[src/rtl/exc_seq.sv]
// Exception/ERET redirect sequencer: flushes the pipeline, waits for memory
// traffic to drain, then issues a single-cycle fetch redirect.
module exc_seq #(
    parameter logic [31:0] EXC_VECTOR = 32'hBFC00380,
    parameter int          DRAIN_MAX  = 255,
    parameter int          DRAIN_W    = 8,
    parameter int          CNT_W      = 16
) (
    input  logic             clk,
    input  logic             reset,
    input  logic             req,
    input  logic             eret_M,
    input  logic [31:0]      epc,
    input  logic             inst_busy,
    input  logic             mem_busy,
    output logic             flush,
    output logic             stall_all,
    output logic             exl_clr,
    output logic             redirect_valid,
    output logic [31:0]      redirect_pc,
    output logic             drain_timeout,
    output logic [CNT_W-1:0] exc_count
);

    typedef enum logic [1:0] {
        S_IDLE,
        S_DRAIN,
        S_REDIR
    } state_t;

    localparam logic [DRAIN_W-1:0] DRAIN_LIMIT = DRAIN_W'(DRAIN_MAX);

    state_t             state_q, state_d;
    logic [DRAIN_W-1:0] drain_q, drain_d;
    logic [31:0]        pc_q, pc_d;
    logic [CNT_W-1:0]   cnt_q, cnt_d;
    logic               to_q, to_d;
    logic               busy;

    // Counter sticks at all-ones instead of wrapping.
    function automatic logic [CNT_W-1:0] sat_inc(input logic [CNT_W-1:0] v);
        return (v == {CNT_W{1'b1}}) ? v : v + CNT_W'(1);
    endfunction

    assign busy = inst_busy | mem_busy;

    always_comb begin
        state_d        = state_q;
        drain_d        = drain_q;
        pc_d           = pc_q;
        cnt_d          = cnt_q;
        to_d           = to_q;
        flush          = 1'b0;
        stall_all      = 1'b0;
        exl_clr        = 1'b0;
        redirect_valid = 1'b0;
        case (state_q)
            S_IDLE: begin
                if (req | eret_M) begin
                    flush   = 1'b1;
                    exl_clr = eret_M & ~req;
                    pc_d    = req ? EXC_VECTOR : epc;
                    if (req) begin
                        cnt_d = sat_inc(cnt_q);
                    end
                    drain_d = '0;
                    state_d = busy ? S_DRAIN : S_REDIR;
                end
            end
            S_DRAIN: begin
                flush     = 1'b1;
                stall_all = 1'b1;
                if (!busy) begin
                    state_d = S_REDIR;
                end else if (drain_q == DRAIN_LIMIT) begin
                    to_d    = 1'b1;
                    state_d = S_REDIR;
                end else begin
                    drain_d = drain_q + DRAIN_W'(1);
                end
            end
            S_REDIR: begin
                flush          = 1'b1;
                redirect_valid = 1'b1;
                state_d        = S_IDLE;
            end
            default: state_d = S_IDLE;
        endcase
        // Reset aborts any sequence immediately, including a pending redirect.
        if (reset) begin
            flush          = 1'b0;
            stall_all      = 1'b0;
            exl_clr        = 1'b0;
            redirect_valid = 1'b0;
        end
    end

    always_ff @(posedge clk) begin
        if (reset) begin
            state_q <= S_IDLE;
            drain_q <= '0;
            pc_q    <= '0;
            cnt_q   <= '0;
            to_q    <= 1'b0;
        end else begin
            state_q <= state_d;
            drain_q <= drain_d;
            pc_q    <= pc_d;
            cnt_q   <= cnt_d;
            to_q    <= to_d;
        end
    end

    assign redirect_pc   = pc_q;
    assign exc_count     = cnt_q;
    assign drain_timeout = to_q;

endmodule

[config.mk]
export PLATFORM = ihp-sg13g2
export DESIGN_NAME = exc_seq
export DESIGN_NICKNAME = d
export VERILOG_FILES = /design/src/rtl/exc_seq.sv
export SDC_FILE = /design/constraint.sdc
export NUM_CORES = 1
export LEC_CHECK = 0
export BUFFER_PORTS_ARGS = -buffer_cell sg13g2_buf_2
export CAP_MARGIN = 20
export CORE_UTILIZATION = 35
export CTS_CLUSTER_SIZE = 5
export DETAILED_ROUTE_END_ITERATION = 8
export GPL_TIMING_DRIVEN = 0
export MAX_ROUTING_LAYER = Metal4
export SYNTH_ARGS = -nofsm -noshare
export SYNTH_HDL_FRONTEND = slang
export SYNTH_SLANG_ARGS = --single-unit
[constraint.sdc]
create_clock -name clk -period 1.05 [get_ports clk]
set_input_delay 0.0525 -clock clk [delete_from_list [all_inputs] [get_ports clk]]
set_output_delay 0.0525 -clock clk [all_outputs]
set_load 0.1 [all_outputs]
==> results.tsv, run 1 <==
stage	metric	value	unit
cts	Clock Tree Root	buf_4	
sta	max-slew violations	0	
detailed_routing	Metal3 wire len	4780	um
hold_path	Hold WC Path Type	in2reg	
place	DP HPWL	8100	um
sta	Slew headroom	0.909	
cts	CTS HTree Levels	4	
job	Max Cap Viol	0	
place	placed cells	440	
detailed_routing	wire length per cell	21.2	um
cells_and_area	fin cells	555	
cts	CTS max path bufs	2	
cells_and_area	Syn-to-layout area delta	66.5	%
detailed_routing	routed wire length	11800	um
global_routing	first-pass GRT wire length	18100	um
sta	Worst Skew	4.48	ps
cts	Worst-Skew Late Latency	340	ps
power_and_ir_drop	sequential share of power	0.522	
run_status	status	finished, violations left	
detailed_routing	Metal4 wire len	196	um
cells_and_area	Fill cells	694	
cts	Worst-path clk slew	30	ps
place	Placed Instance Area	0.00628	mm^2
place	placer congestion estimate	0.691	
power_and_ir_drop	Clock power frac	0.311	
sta	post-route setup slack	-85.3	ps
global_routing	vias in the first global route	2808	
yosys	post-synthesis cell area	0.00490	mm^2
worst_setup_path	reg-to-reg startpoint	state_q[1]	
sta	max-fanout violation count	1	
sta	worst hold slack	25.7	ps
cts	CTS Sinks	59	
die	starting density of the core	0.367	
power_and_ir_drop	Switching Share	0.222	
sta	RSZ-0062 raised after global routing	true	
yosys	post-synthesis sequential area ratio	0.590	
worst_setup_path	crit path max-delay cell type	or4_1	
detailed_routing	DRT antenna net count	0	
worst_setup_path	FF-to-FF End	exc_count[12]	
sta	Final Cycle Share	1.08	
detailed_routing	length of the first detailed-routing pass in iterations	4	
run_status	failing checks	max-fanout violations, negative setup slack	
sta	clock period minus worst slack	1140	ps
hold_path	worst hold stages	3	
global_routing	GRT Overall Usage	0.0955	
cts	CTS tree	done	
worst_setup_path	CP Launch Type	flop	
power_and_ir_drop	Internal	4.80	mW
yosys	Post-Synthesis Cells	282	
cells_and_area	ant diodes	0	
die	core area	0.0133	mm^2
power_and_ir_drop	Comb pwr share	0.167	
detailed_routing	initial DRC count	171	
power_and_ir_drop	Worst VDD drop	11100	uV
die	Cell Rows	30	
yosys	Post-synth top flop	dfrbpq_1	
worst_setup_path	crit path capture	exc_count[12]	
yosys	Synth cell types	27	
die	Die X	153	um
die	io pins	91	
global_routing	initial antenna violation count	0	
cells_and_area	nets@finish	582	
worst_setup_path	CP required	1260	ps
yosys	synth warn	1	
detailed_routing	via count	2630	
power_and_ir_drop	Power Total	6.17	mW
detailed_routing	vias per cell	4.74	
detailed_routing	WL Metal2	6820	um
worst_setup_path	Setup crit end kind	flop	
place	I/O Buffers	89	
sta	Final Hold Vio Count	0	
power_and_ir_drop	Leakage	386	nW
place	Place WS	-354	ps
sta	# setup viols final	17	
cells_and_area	share of layout cells above drive strength 1	0.328	
detailed_routing	DRC	0	
worst_setup_path	crit path cell chain	or2_1, or4_1, buf_8, buf_2, nor4_2, xnor2_1, nor2_1	
worst_setup_path	Largest stage delay, worst path	220	ps
die	TAP cells	0	
worst_setup_path	crit path kind	reg2reg	
sta	Slew @ Worst Pin	228	ps
cts	CTS buffer count	17	
worst_setup_path	reg2reg path depth	7	
cells_and_area	Post-Layout Inst Area	0.00816	mm^2
worst_setup_path	R2R Setup Slk	-90	ps
worst_setup_path	CP arrival	1350	ps
worst_setup_path	Max FO, Critical Path	4	
sta	Fmax	881	MHz
worst_setup_path	CP Launch Point	state_q[1]	
power_and_ir_drop	pwr/cell area	756	mW/mm^2
global_routing	largest net degree at the start of global routing	17	
die	area of the die	0.0235	mm^2
global_routing	total grt overflow	0	
yosys	Avg Cell Area, Syn	17.4	um^2
die	chip height	153	um
yosys	flops & latches, synth	59	
power_and_ir_drop	Sw Pwr	1.37	mW
## worst min-delay path by stage
stage,start,to,slack [ps]
3_5_place_dp,epc[30],redirect_pc[30],250
3_3_place_gp,epc[30],redirect_pc[30],240
2_1_floorplan,epc[0],redirect_pc[0],180
4_1_cts,req,redirect_pc[8],6
6_report,req,redirect_pc[8],30
5_1_grt,req,redirect_pc[8],10
## critical path: cells and delay by family (launching register included)
kind | cells | cell delay, ps
and+or+nand+nor | 4 | 520
DFF | 1 | 190
buffers and inverters | 2 | 160
xor gates and xnor gates | 1 | 130
## synthesized netlist by cell type, types with 9 or more instances
library cell,number,share of area
o21ai_1,11,0.020
nor2_1,28,0.041
buf_1,12,0.018
nand2b_1,11,0.020
a21oi_1,20,0.037
nor3_1,17,0.031
dfrbpq_1,59,0.59
inv_1,35,0.039
a22oi_1,21,0.046
nand3_1,9,0.017
xnor2_1,9,0.027
nand2_1,10,0.015
## layout by cell type (no fill, tap or decap), types with 6 or more instances in the layout
cell,instances
a21oi_1,19
a22oi_1,21
buf_1,61
buf_2,92
buf_4,6
buf_8,26
dfrbpq_1,39
dfrbpq_2,20
dlygate4sd3_1,36
inv_1,40
nand2_1,7
nand2b_1,11
nand3_1,9
nor2_1,21
nor2_2,7
nor3_2,15
o21ai_1,11
tiehi,59
xnor2_1,9
## kinds of logic after synthesis
family | synth area share
xor+xnor | 0.0415
other cells | 0.00148
simple gates | 0.197
compound gates | 0.110
buf+inv | 0.0604
flops | 0.590
## area by class of cell
type,count,area (um^2),share of cell area
Inverter,35,191,0.0233
Tie cell,59,428,0.0525
Clock buffer,25,450,0.0551
Buffer,11,152,0.0187
Multi-Input combinational cell,173,1890,0.231
Clock inverter,5,27.2,0.00333
Timing Repair Buffer,188,2100,0.257
Sequential cell,59,2930,0.359
## registers in the layout (all words and copies together), names as in the netlist
signal and cells:
redirect_pc 32, drain_q 8, drain_timeout 1, state_q 2
exc_count 16
## per-stage QoR
stage                     setup TNS [ps]  utilization
after CTS                           -697        0.590
after global routing               -2090        0.612
after global placement             -6370        0.465
after detailed placement           -9770        0.471
after floorplan                    -3180            -
final                               -553        0.612
## power groups by stage
stage               sequential [mW]  combinational [mW]  clock, mW
floorplan                      3.57               0.240          0
global route                   3.23                1.09       2.07
global placement               3.25               0.753          0
CTS                            3.22               0.944       1.96
detailed placement             3.25               0.776          0
finish                         3.22                1.03       1.92
## layer usage
metal   vias to the layer above  share of wire  GRT usage
Metal5                        -              0          -
Metal3                       48           0.41      0.101
Metal2                     1105           0.58      0.183
Metal1                     1477              -          -
Metal4                        0          0.017          0
## timing repair
item	in CTS	in global routing
resized for setup	47	27
setup endpoints to repair	57	55
setup buffers	33	26
hold buffers	36	0
endpoints found under the hold margin	33	0
pin swaps	17	30
(Power assumes the default switching activity.)
==> run 2: changes to the inputs <==
CORE_ASPECT_RATIO = 1.5   (was unset)
clock period = 1.1 ns   (was 1.05 ns; I/O delays follow)
==> run 2 against run 1 <==
  * The flow still finishes with violations (max-fanout violations, negative setup slack)
  * Sequential share of layout area grew 0.80 points
  * Via count shrank 1.0%
  * Hold slack better by 5.1 ps
  * Critical endpoint is now exc_count[13]
  * Largest power group is now clock
==> results.tsv, run 2 (synthesis results as in run 1) <==
stage	metric	value	unit	change
worst_setup_path	crit path cell chain	or2_1, or4_1, buf_8, nor3_2, buf_1, and3_1, nor3_1		
die	TAP cells	0		unchanged
detailed_routing	length of the first detailed-routing pass in iterations	4		unchanged
sta	Final Hold Vio Count	0		unchanged
worst_setup_path	Max FO, Critical Path	5		+1
worst_setup_path	reg-to-reg startpoint	state_q[1]		
detailed_routing	initial DRC count	170		-0.58%
sta	max-slew violations	0		unchanged
sta	Slew headroom	0.909		about the same
sta	Final Cycle Share	1.04		-0.0397
global_routing	initial antenna violation count	0		unchanged
place	Placed Instance Area	0.00626	mm^2	-0.26%
die	io pins	91		unchanged
power_and_ir_drop	Leakage	401	nW	+4.1%
cells_and_area	Post-Layout Inst Area	0.00799	mm^2	-2.1%
sta	worst hold slack	30.8	ps	+5.13 ps
power_and_ir_drop	Clock power frac	0.440		+0.129
place	Place WS	-397	ps	-43.3 ps
worst_setup_path	CP required	1280	ps	+20 ps
cells_and_area	commonest cells after routing, fill and taps aside	95 x buf_2, 59 x tiehi, 50 x buf_1		
worst_setup_path	crit path max-delay cell type	or4_1		
sta	setup_tns	-111	ps	+442 ps
detailed_routing	vias per cell	4.93		+4.0%
sta	# setup viols final	5		-12
run_status	failing checks	max-fanout violations, negative setup slack		
die	Cell Rows	37		+23%
sta	Slew @ Worst Pin	228	ps	-0.300 ps
power_and_ir_drop	sequential share of power	0.435		-0.087
power_and_ir_drop	pwr/cell area	886	mW/mm^2	+17%
die	Die X	132	um	-14%
worst_setup_path	R2R Setup Slk	-50	ps	+40 ps
worst_setup_path	reg2reg path depth	7		unchanged
cells_and_area	Final Util	0.595		-0.0167
worst_setup_path	FF-to-FF End	exc_count[13]		
sta	RSZ-0062 raised after global routing	true		
power_and_ir_drop	Worst VDD drop	9730	uV	-12%
global_routing	GRT Overall Usage	0.0976		+0.00209
cells_and_area	commonest non-fill, non-tap cell in the layout	buf_2		
detailed_routing	via count	2603		-1.0%
cts	CTS Sinks	59		unchanged
worst_setup_path	Setup crit end kind	flop		
cts	Worst-path clk slew	30	ps	about the same
cts	Clock Tree Root	buf_8		
run_status	status	finished, violations left		
detailed_routing	routed wire length	11700	um	-0.36%
hold_path	Hold WC Path Type	in2reg		
cts	CTS HTree Levels	4		unchanged
global_routing	vias in the first global route	2617		-6.8%
cts	CTS buffer count	17		unchanged
worst_setup_path	CP arrival	1320	ps	-30 ps
cts	Worst-Skew Late Latency	300	ps	-40 ps
place	DP HPWL	8310	um	+2.6%
die	core area	0.0134	mm^2	+0.68%
sta	post-route setup slack	-45.7	ps	+39.6 ps
job	Max Cap Viol	0		unchanged
worst_setup_path	CP Launch Point	state_q[1]		
power_and_ir_drop	Comb pwr share	0.125		-0.042
cells_and_area	Reg area	0.00293	mm^2	+0.12%
cells_and_area	max FFs per register	32		unchanged
global_routing	total grt overflow	0		unchanged
global_routing	largest net degree at the start of global routing	17		unchanged
power_and_ir_drop	Switching Share	0.209		-0.0126
sta	max-fanout violation count	1		unchanged
sta	clock period minus worst slack	1150	ps	+10.4 ps
sta	Worst Skew	10.1	ps	+5.59 ps
cells_and_area	share of layout cells above drive strength 1	0.318		-0.00975
die	chip height	180	um	+17%
global_routing	first-pass GRT wire length	17400	um	-4.0%
cells_and_area	multi-input logic area	0.00181	mm^2	-4.3%
power_and_ir_drop	Internal	5.60	mW	+17%
detailed_routing	wire length per cell	22.3	um	+4.7%
die	starting density of the core	0.365		-0.00248
worst_setup_path	CP Launch Type	flop		
die	area of the die	0.0237	mm^2	+0.73%
cells_and_area	ant diodes	0		unchanged
detailed_routing	DRT antenna net count	0		unchanged
place	placer congestion estimate	0.696		+0.75%
cells_and_area	nets@finish	554		-4.8%
worst_setup_path	Largest stage delay, worst path	230	ps	about the same
worst_setup_path	crit path capture	exc_count[13]		
sta	Fmax	873	MHz	-0.91%
place	I/O Buffers	89		unchanged
power_and_ir_drop	Sw Pwr	1.48	mW	+8.2%
cells_and_area	Fill cells	719		+3.6%
cts	CTS tree	done		
detailed_routing	DRC	0		unchanged
worst_setup_path	crit path kind	reg2reg		
cts	CTS max path bufs	2		unchanged
cells_and_area	Syn-to-layout area delta	63.1	%	
## run 2: cell count changes in the layout (fill, tap and decap cells not counted), sizes merged
cell,change
dlygate4sd3,-12
buf,-15
## run 2: final cells by class
| cell class | count | share of cell area |
|---|---|---|
| flip-flops and latches | 59 | 0.367 |
| multi-input cells | 173 | 0.226 |
| repair buffers | 159 | 0.207 |
| clock buffers | 26 | 0.102 |
| tie cells | 59 | 0.0536 |
| inverters | 35 | 0.0238 |
| plain buffers | 12 | 0.0175 |
| clock inverters | 5 | 0.00341 |
## run 2: what timing repair did
action	in CTS	in global routing
hold buffers	24	0
gates resized for setup	29	21
setup endpoints to repair	54	45
endpoints found under the hold margin	24	0
pin swaps	8	19
setup buffers	14	21
## run 2: worst max-delay path, delay by kind of cell, from the launching register on
kind / cells / cell delay (ps)
buffers and inverters: 2 / 190
flip-flops: 1 / 200
AND/OR/NAND/NOR: 5 / 640
## run 2: how the worst min path moves through the flow
stage,to,slack (ps),depth (start not counted),startpoint
finish,redirect_pc[26],30,4,epc[26]
global route,redirect_pc[26],30,4,epc[26]
CTS,redirect_pc[26],10,4,epc[26]
detailed placement,redirect_pc[15],250,3,epc[15]
global placement,redirect_pc[6],240,3,epc[6]
floorplan,redirect_pc[0],180,2,epc[0]
## run 2: routing by layer
| metal | routed length [um] | track usage |
|---|---|---|
| Metal5 | 0 | - |
| Metal2 | 6890 | 0.195 |
| Metal4 | 307 | 0 |
| Metal3 | 4550 | 0.0978 |
## run 2: power by group through the flow
stage / registers [mW] / logic (mW) / clock network, mW
2_1_floorplan: 3.41 / 0.226 / 0
3_3_place_gp: 3.10 / 0.717 / 0
3_5_place_dp: 3.10 / 0.740 / 0
4_1_cts: 3.08 / 0.844 / 3.17
5_1_grt: 3.09 / 0.937 / 3.28
6_report: 3.08 / 0.883 / 3.12
## run 2: per-stage QoR
step / cells / power [mW]
2_1_floorplan: 340 / 3.64
3_3_place_gp: 429 / 3.82
3_5_place_dp: 440 / 3.84
4_1_cts: 507 / 7.10
5_1_grt: 528 / 7.31
6_report: 528 / 7.08
==> run 3: changes to the inputs <==
ABC_AREA = 1   (was unset)
GPL_TIMING_DRIVEN = unset   (was 0)
==> run 3 against run 2 <==
  * The flow still finishes with violations (max-fanout violations, negative setup slack)
  * Fmax down 23%
  * Sequential share of layout area shrank 3.6 points
  * Flip-flop and latch count is the same
  * Clock power about the same
  * Final cell count rose by 21%
  * Setup slack lost 340 ps
  * First-iteration DRC count shrank 19%
  * Count of clock-buffer cells in the layout rose by 1
  * Critical path type unchanged
  * Largest power group is now registers
==> results.tsv, run 3 <==
stage	metric	value	unit	change
run_status	status	finished, violations left		
run_status	failing checks	max-fanout violations, negative setup slack		
place	I/O Buffers	90		+1.1%
sta	Fmax	673	MHz	-23%
yosys	biggest area consumer among synthesized cells	dfrbpq_1		
yosys	count leader, synth	nand2_1		
power_and_ir_drop	Leakage	401	nW	-0.20%
sta	max-fanout violation count	1		unchanged
yosys	complex-gate fraction of the synthesized area	0.123		+0.0132
yosys	xor/xnor share of the synthesized area	0.0113		-0.0301
yosys	top post-synthesis cells by area	dfrbpq_1 56%, nand2_1 9.1%, a21oi_1 7.8%, inv_1 6.4%, o21ai_1 4.1%		
die	chip height	183	um	+1.8%
yosys	mux contribution to synthesized area	0		unchanged
sta	Worst Skew	5.38	ps	-4.70 ps
cts	CTS max path bufs	2		unchanged
cells_and_area	max FFs per register	32		unchanged
yosys	Post-synth top flop	dfrbpq_1		
detailed_routing	initial DRC count	138		-19%
worst_setup_path	Max FO, Critical Path	4		-1
sta	# setup viols final	37		+32
cells_and_area	fin cells	637		+21%
yosys	Avg Cell Area, Syn	15.0	um^2	-13%
sta	setup_tns	-6160	ps	-6050 ps
die	io pins	91		unchanged
global_routing	largest net degree at the start of global routing	17		unchanged
yosys	synth warn	1		unchanged
cts	CTS Sinks	59		unchanged
die	Cell Rows	38		+2.7%
power_and_ir_drop	Worst VDD drop	13100	uV	+35%
place	DP HPWL	8790	um	+5.7%
cts	CTS buffer count	17		unchanged
worst_setup_path	CP required	1270	ps	about the same
cells_and_area	nets@finish	662		+19%
sta	Final Hold Vio Count	0		unchanged
place	Place WS	-331	ps	+66.3 ps
detailed_routing	Metal3 wire len	4970	um	+9.4%
cts	Worst-path clk slew	30	ps	about the same
global_routing	total grt overflow	0		unchanged
yosys	post-synthesis sequential area ratio	0.565		-0.0250
sta	Final Cycle Share	1.35		+0.309
detailed_routing	length of the first detailed-routing pass in iterations	4		unchanged
place	Placed Instance Area	0.00689	mm^2	+10%
worst_setup_path	crit path cell chain	nand2_2, nor3_2, nand4_1, nor3_2, nand3_1, nor3_2, nand3_1, buf_4, buf_1, buf_8, nand3_1, a21oi_2		
detailed_routing	Metal4 wire len	381	um	+24%
die	area of the die	0.0245	mm^2	+3.4%
worst_setup_path	CP arrival	1650	ps	+330 ps
detailed_routing	DRC	0		unchanged
cells_and_area	Post-Layout Inst Area	0.00879	mm^2	+10%
global_routing	first-pass GRT wire length	19400	um	+11%
sta	max-slew violations	0		unchanged
detailed_routing	DRT antenna net count	0		unchanged
place	placed cells	537		+22%
cts	CTS HTree Levels	4		unchanged
sta	worst hold slack	25.3	ps	-5.50 ps
die	starting density of the core	0.362		-0.00300
hold_path	Hold WC Path Type	in2reg		
cts	CTS tree	done		
power_and_ir_drop	pwr/cell area	838	mW/mm^2	-5.4%
yosys	Simple-Gate Fraction of Synth Area	0.212		+0.0154
worst_setup_path	crit path max-delay cell type	dfrbpq_2		
sta	clock period minus worst slack	1490	ps	+340 ps
cells_and_area	commonest non-fill, non-tap cell in the layout	buf_2		
yosys	Yosys top cell area share	0.565		-0.0250
yosys	Post-Synthesis Cells	340		+21%
yosys	post-synthesis cell area	0.00512	mm^2	+4.4%
die	core area	0.0141	mm^2	+5.3%
yosys	main combinational cell family by area after synthesis	simple AND/OR/NAND/NOR gates		
cells_and_area	Syn-to-layout area delta	71.8	%	
cts	Worst-Skew Late Latency	290	ps	about the same
worst_setup_path	Largest stage delay, worst path	190	ps	-40 ps
cells_and_area	share of layout cells above drive strength 1	0.327		+0.00835
die	Die X	134	um	+1.6%
global_routing	initial antenna violation count	0		unchanged
detailed_routing	vias per cell	4.78		-3.0%
job	Max Cap Viol	0		unchanged
sta	Slew headroom	0.908		about the same
die	TAP cells	0		unchanged
detailed_routing	wire length per cell	19.9	um	-10%
place	placer congestion estimate	0.659		-5.4%
detailed_routing	routed wire length	12700	um	+8.1%
yosys	Synth cell types	21		-22%
worst_setup_path	Setup crit end kind	flop		
cts	Clock Tree Root	buf_8		
worst_setup_path	CP Launch Type	flop		
sta	post-route setup slack	-385	ps	-340 ps
worst_setup_path	crit path kind	reg2reg		
detailed_routing	WL Metal2	7350	um	+6.6%
yosys	most common library cells after synthesis	64 x nand2_1, 60 x inv_1, 59 x dfrbpq_1		
cells_and_area	ant diodes	0		unchanged
cells_and_area	commonest cells after routing, fill and taps aside	97 x buf_2, 90 x buf_1, 59 x tiehi		
global_routing	GRT Overall Usage	0.0984		+0.000856
detailed_routing	via count	3046		+17%
global_routing	vias in the first global route	3045		+16%
sta	Slew @ Worst Pin	230	ps	+2.26 ps
sta	RSZ-0062 raised after global routing	true		
yosys	flops & latches, synth	59		unchanged
-- run 3: final timing paths --
| check | start | endpoint | slack, ps | depth (start not counted) |
|---|---|---|---|---|
| hold reg to reg | redirect_pc[18] | redirect_pc[18] | 290 | 2 |
| setup reg to reg | exc_count[1] | exc_count[11] | -390 | 12 |
| setup / recovery | exc_count[1] | exc_count[11] | -390 | 12 |
| hold / removal | epc[24] | redirect_pc[24] | 30 | 3 |
-- run 3: what timing repair did --
item                                   4_1_cts  5_1_grt
hold buffers                                30        0
pin swaps                                   11        7
setup endpoints to repair                   42       54
setup buffers                               25       20
resized for setup                           21       39
endpoints found under the hold margin       30        0
cloned                                       0        0
-- run 3: stage by stage --
step           total power [mW]   util
3_5_place_dp               4.11  0.488
2_1_floorplan              3.82      -
6_report                   7.37  0.622
3_3_place_gp               4.10  0.488
4_1_cts                    7.35  0.601
5_1_grt                    7.61  0.622
-- run 3: area by class of cell --
class | instances | area [um^2]
sequential | 59 | 2910
timing repair buffer | 219 | 2230
clock buffer | 27 | 822
multi-input combinational | 207 | 2010
clock inverter | 5 | 27.2
inverter | 61 | 365
fill | 748 | 5340
tie | 59 | 428
-- run 3: kinds of logic (layout without fill, tap and decap cells) --
logic type / count (synthesis) / in the layout
and+or+nand+nor: 134 / 134
buffers and inverters: 73 / 312
AOI/OAI and AO/OA: 69 / 69
DFF: 59 / 59
xor gates and xnor gates: 4 / 4
other: 1 / 59
-- run 3: worst max-delay path: cells and delay by family, from the launching register on --
| kind | cells | cell delay [ps] |
|---|---|---|
| simple gates | 8 | 860 |
| compound gates | 1 | 60 |
| flops | 1 | 190 |
| buf+inv | 3 | 280 |
-- run 3: layer usage --
layer | vias to the layer above | part of all wire | track usage
Metal5 | - | 0 | -
Metal4 | 0 | 0.030 | 0
Metal3 | 70 | 0.39 | 0.103
Metal2 | 1329 | 0.58 | 0.192
Metal1 | 1647 | - | -
-- run 3: report_power, final --
part	switching, mW	internal, mW	total, mW
Sequential	0.0432	3.07	3.12
Clock	0.829	2.29	3.12
Combinational	0.775	0.363	1.14
